[src/rtl/pc_sequencer.sv]
`default_nettype none
// ============================================================================
// Module   : pc_sequencer
// Purpose  : KGP-RISC program-counter stage feeding instruction fetch.
//            Handles sequential advance, redirect, stall and sticky halt.
//            Optional macro PC_MISALIGN_TRAP_EN enables the FAULT state.
// Revision : 1.0 - initial release
// ============================================================================
module pc_sequencer #(
  parameter int                  PC_WIDTH  = 12,
  parameter logic [PC_WIDTH-1:0] RESET_PC  = '0,
  parameter int                  STEP      = 4,
  parameter int                  CNT_WIDTH = 16
) (
  input  logic                 clk,
  input  logic                 rst,
  input  logic                 stall,
  input  logic                 branch_valid,
  input  logic [PC_WIDTH-1:0]  branch_target,
  input  logic                 halt,
  output logic [PC_WIDTH-1:0]  pc,
  output logic [PC_WIDTH-1:0]  pc_plus4,
  output logic                 fetch_valid,
  output logic                 halted,
  output logic                 fault,
  output logic [CNT_WIDTH-1:0] redirect_count
);

  localparam logic [2:0] S_BOOT   = 3'd0;
  localparam logic [2:0] S_RUN    = 3'd1;
  localparam logic [2:0] S_BUBBLE = 3'd2;
  localparam logic [2:0] S_HALT   = 3'd3;
`ifdef PC_MISALIGN_TRAP_EN
  localparam logic [2:0] S_FAULT  = 3'd4;
`endif

  localparam logic [PC_WIDTH-1:0]  c_STEP       = PC_WIDTH'(STEP);
  localparam logic [PC_WIDTH-1:0]  c_ALIGN_MASK = ~(PC_WIDTH'(3));
  localparam logic [CNT_WIDTH-1:0] c_CNT_ONE    = CNT_WIDTH'(1);

  logic [2:0]           state_q, state_d;
  logic [PC_WIDTH-1:0]  pc_q, pc_d;
  logic                 valid_q, valid_d;
  logic                 halted_q, halted_d;
  logic [CNT_WIDTH-1:0] cnt_q, cnt_d;
  logic [CNT_WIDTH-1:0] w_cnt_inc;
  logic [PC_WIDTH-1:0]  w_pc_seq;
`ifdef PC_MISALIGN_TRAP_EN
  logic                 fault_q, fault_d;
  logic                 w_misaligned;

  assign w_misaligned = |branch_target[1:0];
`endif

  assign w_pc_seq  = pc_q + c_STEP;
  assign w_cnt_inc = (&cnt_q) ? cnt_q : (cnt_q + c_CNT_ONE);

  always_comb begin
    state_d  = state_q;
    pc_d     = pc_q;
    valid_d  = valid_q;
    halted_d = halted_q;
    cnt_d    = cnt_q;
`ifdef PC_MISALIGN_TRAP_EN
    fault_d  = fault_q;
`endif
    case (state_q)
      S_BOOT: begin
        state_d = S_RUN;
        valid_d = 1'b1;
      end
      S_RUN, S_BUBBLE: begin
        if (halt) begin
          state_d  = S_HALT;
          halted_d = 1'b1;
          valid_d  = 1'b0;
        end else if (branch_valid) begin
          // Redirects win over stall so a taken branch is never lost.
          cnt_d   = w_cnt_inc;
          valid_d = 1'b0;
`ifdef PC_MISALIGN_TRAP_EN
          if (w_misaligned) begin
            state_d = S_FAULT;
            pc_d    = branch_target;
            fault_d = 1'b1;
          end else begin
            state_d = S_BUBBLE;
            pc_d    = branch_target & c_ALIGN_MASK;
          end
`else
          state_d = S_BUBBLE;
          pc_d    = branch_target & c_ALIGN_MASK;
`endif
        end else if (stall) begin
          state_d = state_q;
        end else if (state_q == S_BUBBLE) begin
          state_d = S_RUN;
          valid_d = 1'b1;
        end else begin
          pc_d = w_pc_seq;
        end
      end
      S_HALT: begin
        state_d = S_HALT;
      end
`ifdef PC_MISALIGN_TRAP_EN
      S_FAULT: begin
        state_d = S_FAULT;
      end
`endif
      default: begin
        state_d  = S_BOOT;
        pc_d     = RESET_PC;
        valid_d  = 1'b0;
        halted_d = 1'b0;
      end
    endcase
  end

  always_ff @(posedge clk or negedge rst) begin
    if (!rst) begin
      state_q  <= S_BOOT;
      pc_q     <= RESET_PC;
      valid_q  <= 1'b0;
      halted_q <= 1'b0;
      cnt_q    <= '0;
`ifdef PC_MISALIGN_TRAP_EN
      fault_q  <= 1'b0;
`endif
    end else begin
      state_q  <= state_d;
      pc_q     <= pc_d;
      valid_q  <= valid_d;
      halted_q <= halted_d;
      cnt_q    <= cnt_d;
`ifdef PC_MISALIGN_TRAP_EN
      fault_q  <= fault_d;
`endif
    end
  end

  assign pc             = pc_q;
  assign pc_plus4       = w_pc_seq;
  assign fetch_valid    = valid_q;
  assign halted         = halted_q;
  assign redirect_count = cnt_q;
`ifdef PC_MISALIGN_TRAP_EN
  assign fault          = fault_q;
`else
  assign fault          = 1'b0;
`endif

endmodule
`default_nettype wire

[config.mk]
export PLATFORM = ihp-sg13g2
export DESIGN_NAME = pc_sequencer
export DESIGN_NICKNAME = d
export VERILOG_FILES = /design/src/rtl/pc_sequencer.sv
export SDC_FILE = /design/constraint.sdc
export NUM_CORES = 1
export LEC_CHECK = 0
export ABC_AREA = 0
export BUFFER_PORTS_ARGS = -buffer_cell sg13g2_buf_2
export CAP_MARGIN = 20
export CORE_MARGIN = 20
export CORE_UTILIZATION = 30
export CTS_CLUSTER_SIZE = 5
export DETAILED_ROUTE_END_ITERATION = 7
export SLEW_MARGIN = 20
export SYNTH_ARGS = -nofsm -noshare
export SYNTH_HDL_FRONTEND = slang
export SYNTH_SLANG_ARGS = --single-unit
[constraint.sdc]
create_clock -name clk -period 1.6 [get_ports clk]
set_clock_uncertainty 0.2 [all_clocks]
set_input_delay 0.08 -clock clk [delete_from_list [all_inputs] [get_ports clk]]
set_output_delay 0.08 -clock clk [all_outputs]
set_load 0.1 [all_outputs]
# After elaboration in Yosys (flattened, before gate mapping)
# Index checks and enable logic that the tools add are counted.
[word_totals]
elab_cells = 46
inputBits = 17
reg_bits = 33
[op_classes]
bitwise_logic = 4
reduce_logical = 9
eq_ne = 9
add_sub_neg = 2
n_mux = 17
[op_table]
columns = ["operator", "n"]
rows = [
  ["$mux W12", 4],
  ["$pmux W12 S2", 1],
  ["$add A16 B1 Y16 const B", 1],
  ["$reduce_and A16 Y1", 1],
  ["$add A12 B3 Y12 const B", 1],
  ["$mux W3", 4],
  ["$pmux W3 S3", 1],
  ["$ne A4 B4 Y1 const B", 2],
  ["$reduce_and A4 Y1", 2],
  ["$eq A3 B2 Y1 const B", 2],
  ["$ne A3 B3 Y1 const B", 2],
  ["$mux W1", 5],
  ["$ne A2 B2 Y1 const B", 2],
  ["$not A1 Y1", 4],
  ["$reduce_and A2 Y1", 2],
  ["$reduce_or A2 Y1", 2],
  ["$eq A3 B1 Y1 const B", 1],
  ["$logic_not A3 Y1", 1],
  ["$pmux W1 S3", 1],
  ["$reduce_and A3 Y1", 1],
  ["$pmux W1 S2", 1],
]

# Depth between registers and ports, before layout
# Gate-level depths: netlist of the first run.
[depth]
depth_word = 6
depth_mapped = 8

# Worst setup path after synthesis of the first run
# Ideal clock, no wire load.
[synth_path]
kind = "register to output"
start = "register pc_q[2] (netlist: pc[2])"
end = "output port pc_plus4[11]"
path_buffers = 1
slack_ns = -0.476
stages_incl_launch_ff = 6
arrival_ns = 1.796
path_cell_list = "dfrbpq_1 > buf_8 > nand3_1 > or3_1 > nor2_1 > xor2_1"
[synth_between]
elab_chain_len = 1
[synth_rtl]
columns = ["element", "line_no", "source"]
rows = [
  ["from (decl)", "42", "logic [PC_WIDTH-1:0] pc_q, pc_d;"],
  ["from (signal assigned)", "132", "pc_q <= pc_d;"],
  ["$add A12 B3 Y12", "55", "assign w_pc_seq = pc_q + c_STEP;"],
  ["to (decl)", "22", "output logic [PC_WIDTH-1:0] pc_plus4,"],
]
# No other way between the ends.

# Worst setup path after layout of the first run
[layout_path]
start = "register pc_q[3] (netlist: pc[3])"
end = "output port pc_plus4[11]"
# Same word-level chain as after synthesis.

==> results of run 1 <==
registers in the layout, indices dropped and copies added, names as in the netlist:
register / count
redirect_count: 16
fetch_valid: 1
state_q: 2
pc: 10
halted: 1
repair_timing:
action | 4_1_cts | 5_1_grt
hold buffers | 17 | 0
pin swaps | 2 | 2
gates resized for setup | 1 | 6
endpoints found under the hold margin | 16 | 0
setup endpoints to repair | 2 | 6
setup buffers | 3 | 3
layout make-up:
| cell class | count | area [um^2] |
|---|---|---|
| sequential | 30 | 1500 |
| inverter | 10 | 54.4 |
| multi-input combinational | 147 | 1480 |
| clock buffer | 13 | 160 |
| clock inverter | 2 | 10.9 |
| timing repair buffer | 88 | 949 |
| tie | 5 | 36.3 |
| fill | 628 | 5760 |
stage by stage:
step	power (mW)	area (um^2)	cells	hold slack (ps)	utilization
finish	1.98	4190	295	106	0.421
global route	2.05	4190	295	119	0.421
CTS	1.98	4140	292	108	0.416
detailed placement	1.53	3670	257	88.5	0.368
global placement	1.53	3670	257	85.0	0.368
floorplan	1.44	3180	203	-23.0	-
power breakdown:
part,internal [mW],switching [mW]
logic,0.109,0.354
clock network,0.237,0.191
registers,1.06,0.0328
total,1.40,0.578
per-layer routing:
layer   up-vias  share of wire  global-route usage
Metal5        -              0                   0
Metal4        0          0.019                   0
Metal3       33           0.37              0.0699
Metal2      785           0.61               0.148
Metal1      891              -                   -
final timing paths:
kind,end,slack (ps),cells past startpoint
worst max register to register,pc[2]$_DFFE_PN0P_,120,6
min in group asynchronous,redirect_count[7]$_DFFE_PN0P_,250,2
worst min-delay path,redirect_count[6]$_DFFE_PN0P_,110,2
worst min register to register,redirect_count[6]$_DFFE_PN0P_,110,2
worst max-delay path,pc_plus4[11],80,5
max in group asynchronous,pc[3]$_DFFE_PN0P_,650,3
cells in the final DEF (no fill, tap or decap), drive strengths merged, types with 6 or more instances in the layout:
| cell type | netlist | final |
|---|---|---|
| nand2b | 6 | 6 |
| a22oi | 8 | 8 |
| xor2 | 6 | 6 |
| nand3 | 10 | 10 |
| inv | 10 | 12 |
| a21oi | 20 | 20 |
| o21ai | 17 | 17 |
| nor2 | 28 | 28 |
| nand2 | 6 | 6 |
| xnor2 | 6 | 6 |
| buf | 11 | 84 |
| dlygate4sd3 | 0 | 17 |
| nor2b | 6 | 6 |
| dfrbpq | 30 | 30 |
kinds of logic (layout without fill, tap and decap cells):
| group | after synthesis | in the layout |
|---|---|---|
| other | 1 | 5 |
| AOI/OAI and AO/OA | 49 | 49 |
| muxes | 2 | 2 |
| and+or+nand+nor | 84 | 84 |
| buffers and inverters | 21 | 113 |
| DFF | 30 | 30 |
| xor gates and xnor gates | 12 | 12 |
worst register-to-register path: cells and delay by family, from the launching register on:
family                 cells  stage delay, ps
and+or+nand+nor            4             390
buffers and inverters      1             390
DFF                        1             260
AOI/OAI and AO/OA          1             120
==> results.yml, run 1 <==
status:
  status: "complete, no violations"
synth:
  avgSynthCellArea_um2: 15.6
  yosysMostFrequentCell: "dfrbpq_1"
  synthSimpleGateAreaFrac: 0.250
  ys_seq_area_frac: 0.473
  synth_cell_type_count: 27
  synth_comb_area_leader: "simple AND/OR/NAND/NOR gates"
  ys_seq_elements: 30
  synth_area_um2: 3110
  yosys-top-cells-area: "dfrbpq_1 47%, nor2_1 6.5%, a21oi_1 5.8%"
  yosys.area.top_type: "dfrbpq_1"
  synthCells: 199
  synth_common_cells: "30 x dfrbpq_1, 28 x nor2_1, 20 x a21oi_1"
  synth_compound_area_frac: 0.152
  yosysWarnings: 1
  synthFlopType: "dfrbpq_1"
  synth_mux_area_frac: 0.0117
  synth_xor_area_frac: 0.0561
  synth_top_cell_area_share: 0.473
worst_setup_path:
  cp-end-kind: "primary output"
  path_buf_inv: 1
  crit_start: "pc[3]$_DFFE_PN0P_"
  cp_top_family: "simple AND/OR/NAND/NOR gates"
  cp_slowest_cell: "dfrbpq_2"
  slowest_delay_ps: 210
  start_kind: "flop"
  crit_arrival_ps: 1240
  cp_max_fo: 6
  required_ps: 1320
  cp_cell_sequence: "nand3_1 -> or3_1 -> nor2_2 -> xor2_1 -> buf_16"
  r2r_start: "state_q[1]$_DFFE_PN0P_"
  crit_type: "reg -> out"
floorplan:
  core_um2: 9950
  start_util: 0.312
  fp-row-count: 26
  die-width_um: 142
  nWellTaps: 0
  num_io_pins: 60
  dieHeight_um: 142
  dieArea_um2: 20100
cells_and_area:
  layout.nets: 308
  area_growth_pct: 35.0
  antenna_cells: 0
  drive_gt1_frac: 0.298
clock_network:
  insertion_delay_ps: 220
  cts.sinks: 30
  numCtsBuffers: 9
  clockBufferDepth: 2
  cts_tree: "built"
  root_buffer: "buf_4"
  clk_pin_slew_ps: 40
  h-tree-depth: 3
grt:
  antenna_found_initial: 0
  grt_pass1_wl_um: 11200
  grt_pass1_vias: 1666
  grt_overflow: 0
  grt_use_total: 0.0519
  grt_max_degree: 9
sta:
  finalMaxSlewViolations: 0
  worst_pin_slew_ps: 253
  finalWorstSetupSlack_ps: 82.4
  fin_crit_ps: 1520
  drv_fanout: 0
  min_period_over_period: 0.949
  fin_tns_setup_ps: 0
  timing.fmax_ghz: 0.659
  slew_headroom: 0.899
  hold_viol_final: 0
  grt_setup_unrepaired: "true"
  setup_violations: 0
pwr:
  power.density_nw_per_um2: 472
  total_leakage_power_nw: 383
  vdd.ir_drop.worst_v: 0.00314
placement:
  dp_hpwl_um: 5230
  io_buffers: 52
  gp_congestion: 0.482
  place_ws_ps: 150
flow_run:
  cap_violations: 0
detailed_routing:
  drtIter0Drc: 80
  wl_metal3_um: 2700
  firstDrtPassIters: 4
  wl_metal4_um: 139
  drt-total-wl_um: 7250
  vias_per_cell: 5.79
  ant_nets: 0
  wl_per_cell_um: 24.6
  drt-metal2-wl_um: 4420
  drc: 0
  vias: 1709
worst_hold_path:
  hp-class: "reg -> reg"
  min_from: "redirect_count[6]$_DFFE_PN0P_"
(Power assumes the default switching activity.)
==> run 2: changes to the inputs <==
--- a/config.mk
+++ b/config.mk
@@ -10,7 +10,7 @@
 export CAP_MARGIN = 20
 export CORE_MARGIN = 20
 export CORE_UTILIZATION = 30
-export CTS_CLUSTER_SIZE = 5
+export CTS_CLUSTER_SIZE = 7
 export DETAILED_ROUTE_END_ITERATION = 7
 export SLEW_MARGIN = 20
 export SYNTH_ARGS = -nofsm -noshare
==> constraint.sdc (replaced) <==
create_clock -name clk -period 1.6 [get_ports clk]
set_clock_uncertainty 0.2 [all_clocks]
set_input_delay 0.08 -clock clk [delete_from_list [all_inputs] [get_ports clk]]
set_output_delay 0.08 -clock clk [all_outputs]
set_load 0.02 [all_outputs]
==> results.yml, run 2 (synthesis gave the netlist of run 1 again) <==
sta:
  fin_tns_setup_ps: 0
  slew_headroom: 0.896
  grt_setup_unrepaired: "false"
  worst_pin_slew_ps: 260
  finalMaxSlewViolations: 0
  hold_viol_final: 0
  timing.fmax_ghz: 0.667
  min_period_over_period: 0.937
  fin_crit_ps: 1500
  setup_violations: 0
  drv_fanout: 0
cells_and_area:
  antenna_cells: 0
  layout.nets: 305
  largest_reg_flops: 16
  layout_common_cells: "52 x buf_2, 29 x dfrbpq_1, 26 x nor2_1"
  drive_gt1_frac: 0.236
  fillers: 640
  final_common_cell: "buf_2"
  area_growth_pct: 30.3
floorplan:
  core_um2: 9950
  dieHeight_um: 142
  die-width_um: 142
  fp-row-count: 26
  start_util: 0.312
  nWellTaps: 0
  dieArea_um2: 20100
  num_io_pins: 60
grt:
  use_metal2: 0.141
  grt_overflow: 0
  grt_pass1_vias: 1624
  antenna_found_initial: 0
  grt_pass1_wl_um: 10700
  grtUsagemetal3: 0.0638
  grt_use_total: 0.0487
  metal4_usage: 0
  grt_max_degree: 9
  grt-busiest-layer: "Metal2"
detailed_routing:
  drt-metal2-wl_um: 4260
  wl_per_cell_um: 24.2
  wl_metal3_um: 2650
  vias_per_cell: 5.77
  drt-total-wl_um: 6980
  ant_nets: 0
  drc: 0
  wl_metal4_um: 68
  drtIter0Drc: 67
  vias: 1662
  firstDrtPassIters: 4
worst_setup_path:
  start_kind: "flop"
  crit_start: "state_q[1]$_DFFE_PN0P_"
  r2r_start: "state_q[1]$_DFFE_PN0P_"
  cp_max_fo: 7
  crit_arrival_ps: 1400
  cp-end-kind: "flop"
  crit_type: "reg -> reg"
  r2r_cells: 6
  r2r_end: "pc[2]$_DFFE_PN0P_"
  required_ps: 1500
  reg2reg_setup_slack_ps: 100
pwr:
  p_total_mw: 1.68
  total_leakage_power_nw: 389
  power.density_nw_per_um2: 416
  vdd.ir_drop.worst_v: 0.00406
clock_network:
  h-tree-depth: 3
  cts.sinks: 30
  insertion_delay_ps: 220
  clk_pin_slew_ps: 40
  numCtsBuffers: 9
  root_buffer: "buf_4"
  cts_tree: "built"
  clockBufferDepth: 2
worst_hold_path:
  hp-class: "reg -> reg"
  min_from: "halted$_DFFE_PN0P_"
  hold_end: "halted$_DFFE_PN0P_"
  hold_depth: 1
status:
  status: "complete, no violations"
flow_run:
  cap_violations: 0
placement:
  dp_hpwl_um: 5420
  gp_congestion: 0.480
  io_buffers: 52
## run 2: cell types whose count changed in the layout (fill, tap and decap cells not counted), sizes merged
cell  change
buf       -7
## run 2: layout make-up
cell class | count | area [um^2] | area share
Multi-Input combinational cell | 147 | 1480 | 0.365
Sequential cell | 30 | 1470 | 0.364
Inverter | 10 | 54.4 | 0.0135
Clock inverter | 2 | 10.9 | 0.00269
Clock buffer | 9 | 131 | 0.0323
Timing Repair Buffer | 85 | 865 | 0.214
Tie cell | 5 | 36.3 | 0.00897
## run 2: timing repair
item / in CTS / in global routing
gates resized for setup: 0 / 5
endpoints found under the hold margin: 17 / 0
hold buffers: 17 / 0
setup endpoints to repair: 0 / 3
setup buffers: 0 / 0
## run 2: critical path: stages (launching register included)
cell	delay, ps
dfrbpq_1	250
nor2b_1	170
a22oi_1	130
nor2_2	100
nand3_1	90
dlygate4sd3_1	390
nand3_1	40
## run 2: worst max-delay path by stage
stage / end
after floorplan: redirect_count[10]$_DFFE_PN0P_
after global placement: redirect_count[10]$_DFFE_PN0P_
after detailed placement: redirect_count[10]$_DFFE_PN0P_
after CTS: pc_plus4[11]
after global routing: pc_plus4[11]
final: pc[2]$_DFFE_PN0P_
## run 2: power by group
group,switching (mW),internal (mW)
registers,0.0288,1.05
logic,0.124,0.0961
clock network,0.175,0.209
total,0.328,1.35
## run 2: routing by layer
layer   vias up  share of wire
Metal1      890              -
Metal2      757           0.61
Metal3       15           0.38
Metal4        0         0.0097
Metal5        -              0
## run 2: stage by stage
stage,setup WS (ps),util,instance area (um^2),hold slack (ps),instances
after global routing,14.9,0.406,4050,109,288
after CTS,71.3,0.405,4030,95.8,288
final,102,0.406,4050,91.7,288
after global placement,190,0.363,3610,75.8,260
after detailed placement,174,0.363,3610,85.1,260
after floorplan,232,-,3140,-23.0,203
==> run 3: changes to the inputs <==
--- a/config.mk
+++ b/config.mk
@@ -9,9 +9,10 @@
 export BUFFER_PORTS_ARGS = -buffer_cell sg13g2_buf_2
 export CAP_MARGIN = 20
 export CORE_MARGIN = 20
-export CORE_UTILIZATION = 30
+export CORE_UTILIZATION = 52
 export CTS_CLUSTER_SIZE = 7
 export DETAILED_ROUTE_END_ITERATION = 7
+export PLACE_DENSITY_LB_ADDON = 0.12
 export SLEW_MARGIN = 20
 export SYNTH_ARGS = -nofsm -noshare
 export SYNTH_HDL_FRONTEND = slang
==> results.yml, run 3 (synthesis gave the netlist of run 1 again) <==
status:
  status: "complete, no violations"
worst_setup_path:
  start_kind: "flop"
  crit_type: "reg -> reg"
  cp_slowest_cell: "dlygate4sd3_1"
  path_buf_inv: 1
  crit_arrival_ps: 1380
  cp_max_fo: 7
  reg2reg_setup_slack_ps: 130
  cp_cell_sequence: "nor2b_1 -> a22oi_1 -> nor2_2 -> nand3_1 -> dlygate4sd3_1 -> nand3_1"
  r2r_start: "state_q[1]$_DFFE_PN0P_"
  cp_top_family: "simple AND/OR/NAND/NOR gates"
  crit_start: "state_q[1]$_DFFE_PN0P_"
  r2r_cells: 6
  slowest_delay_ps: 390
  r2r_end: "pc[2]$_DFFE_PN0P_"
  cp-end-kind: "flop"
  cpMostUsedCell: "nand3_1"
  required_ps: 1500
sta:
  fin_crit_ps: 1470
  slew_headroom: 0.896
  setup_violations: 0
  hold_viol_final: 0
  timing.fmax_ghz: 0.679
  grt_setup_unrepaired: "false"
  drv_fanout: 0
  finalMaxSlewViolations: 0
  fin_tns_setup_ps: 0
  finalWorstSetupSlack_ps: 126
  min_period_over_period: 0.921
  worst_pin_slew_ps: 261
  hold_ws_ps: 93.4
clock_network:
  root_buffer: "buf_4"
  h-tree-depth: 3
  cts.sinks: 30
  numCtsBuffers: 9
  insertion_delay_ps: 220
  cts_tree: "built"
  clk_pin_slew_ps: 40
  clockBufferDepth: 2
detailed_routing:
  firstDrtPassIters: 4
  vias: 1621
  drtIter0Drc: 108
  drt-total-wl_um: 6290
  wl_per_cell_um: 22.0
  ant_nets: 0
  vias_per_cell: 5.67
  drc: 0
flow_run:
  cap_violations: 0
cells_and_area:
  drive_gt1_frac: 0.227
  fin_util: 0.726
  layoutNonFillerInstCount: 286
  layout_common_cells: "52 x buf_2, 30 x dfrbpq_1, 27 x nor2_1"
  largest_reg_flops: 16
  stdcell_area_um2: 4010
  layout.nets: 303
  final_common_cell: "buf_2"
  area_growth_pct: 29.0
  antenna_cells: 0
placement:
  dp_hpwl_um: 4850
  io_buffers: 52
  gp_congestion: 0.526
  dp_cells: 258
  place_area_um2: 3590
  place_ws_ps: 215
worst_hold_path:
  min_from: "halted$_DFFE_PN0P_"
  hold_depth: 1
  hp-class: "reg -> reg"
  hold_end: "halted$_DFFE_PN0P_"
pwr:
  pwr-share-seq: 0.644
  clkPwrFrac: 0.228
  p_total_mw: 1.67
  p_int_mw: 1.35
  vdd.ir_drop.worst_v: 0.00364
  p_switching_mw: 0.320
  swShare: 0.191
  power.density_nw_per_um2: 418
  p_comb_frac: 0.128
  total_leakage_power_nw: 120
grt:
  grt_overflow: 0
  grt_use_total: 0.0647
  grt_pass1_wl_um: 9930
  grt_max_degree: 9
  antenna_found_initial: 0
  grt_pass1_vias: 1664
floorplan:
  core_um2: 5520
  dieHeight_um: 117
  nWellTaps: 0
  dieArea_um2: 13800
  start_util: 0.563
  die-width_um: 117
  fp-row-count: 19
  num_io_pins: 60
## run 3: cell count changes in the layout (fill, tap and decap cells not counted), sizes merged
cell,before,now
dlygate4sd3,17,15
## run 3: worst max path at each step
stage / slack [ps] / depth (start not counted) / to
after floorplan: 230 / 5 / redirect_count[10]$_DFFE_PN0P_
after global placement: 240 / 5 / redirect_count[14]$_DFFE_PN0P_
after detailed placement: 220 / 5 / redirect_count[14]$_DFFE_PN0P_
after CTS: 60 / 5 / pc_plus4[11]
after global routing: 20 / 5 / pc_plus4[11]
final: 130 / 6 / pc[2]$_DFFE_PN0P_
## run 3: routing by layer
metal,global-route usage,routed length [um],part of all wire,vias to the layer above
Metal1,-,-,-,879
Metal2,0.157,3360,0.53,732
Metal3,0.108,2880,0.46,10
Metal4,0,50,0.0080,0
Metal5,0,0,0,-
## run 3: cell type report
class | instances | area, um^2
Tie cell | 5 | 36.3
Sequential cell | 30 | 1470
Clock inverter | 2 | 10.9
Clock buffer | 9 | 131
Fill cell | 256 | 1510
Multi-Input combinational cell | 147 | 1470
Timing Repair Buffer | 83 | 833
Inverter | 10 | 54.4
## run 3: power groups by stage
stage,Combinational [mW],Sequential (mW),Clock (mW)
floorplan,0.0913,1.11,0
global placement,0.193,1.09,0
detailed placement,0.195,1.09,0
CTS,0.217,1.08,0.392
global route,0.235,1.08,0.422
finish,0.214,1.08,0.381
## run 3: what timing repair did
item | CTS | global route
hold buffers | 15 | 0
gates resized for setup | 0 | 2
hold endpoints to repair | 18 | 0
endpoints found under the setup margin | 0 | 3
setup buffers | 0 | 2
## run 3: worst register-to-register path, stage by stage (launching register included)
cell	delay [ps]
dfrbpq_1	260
nor2b_1	160
a22oi_1	120
nor2_2	110
nand3_1	90
dlygate4sd3_1	390
nand3_1	40
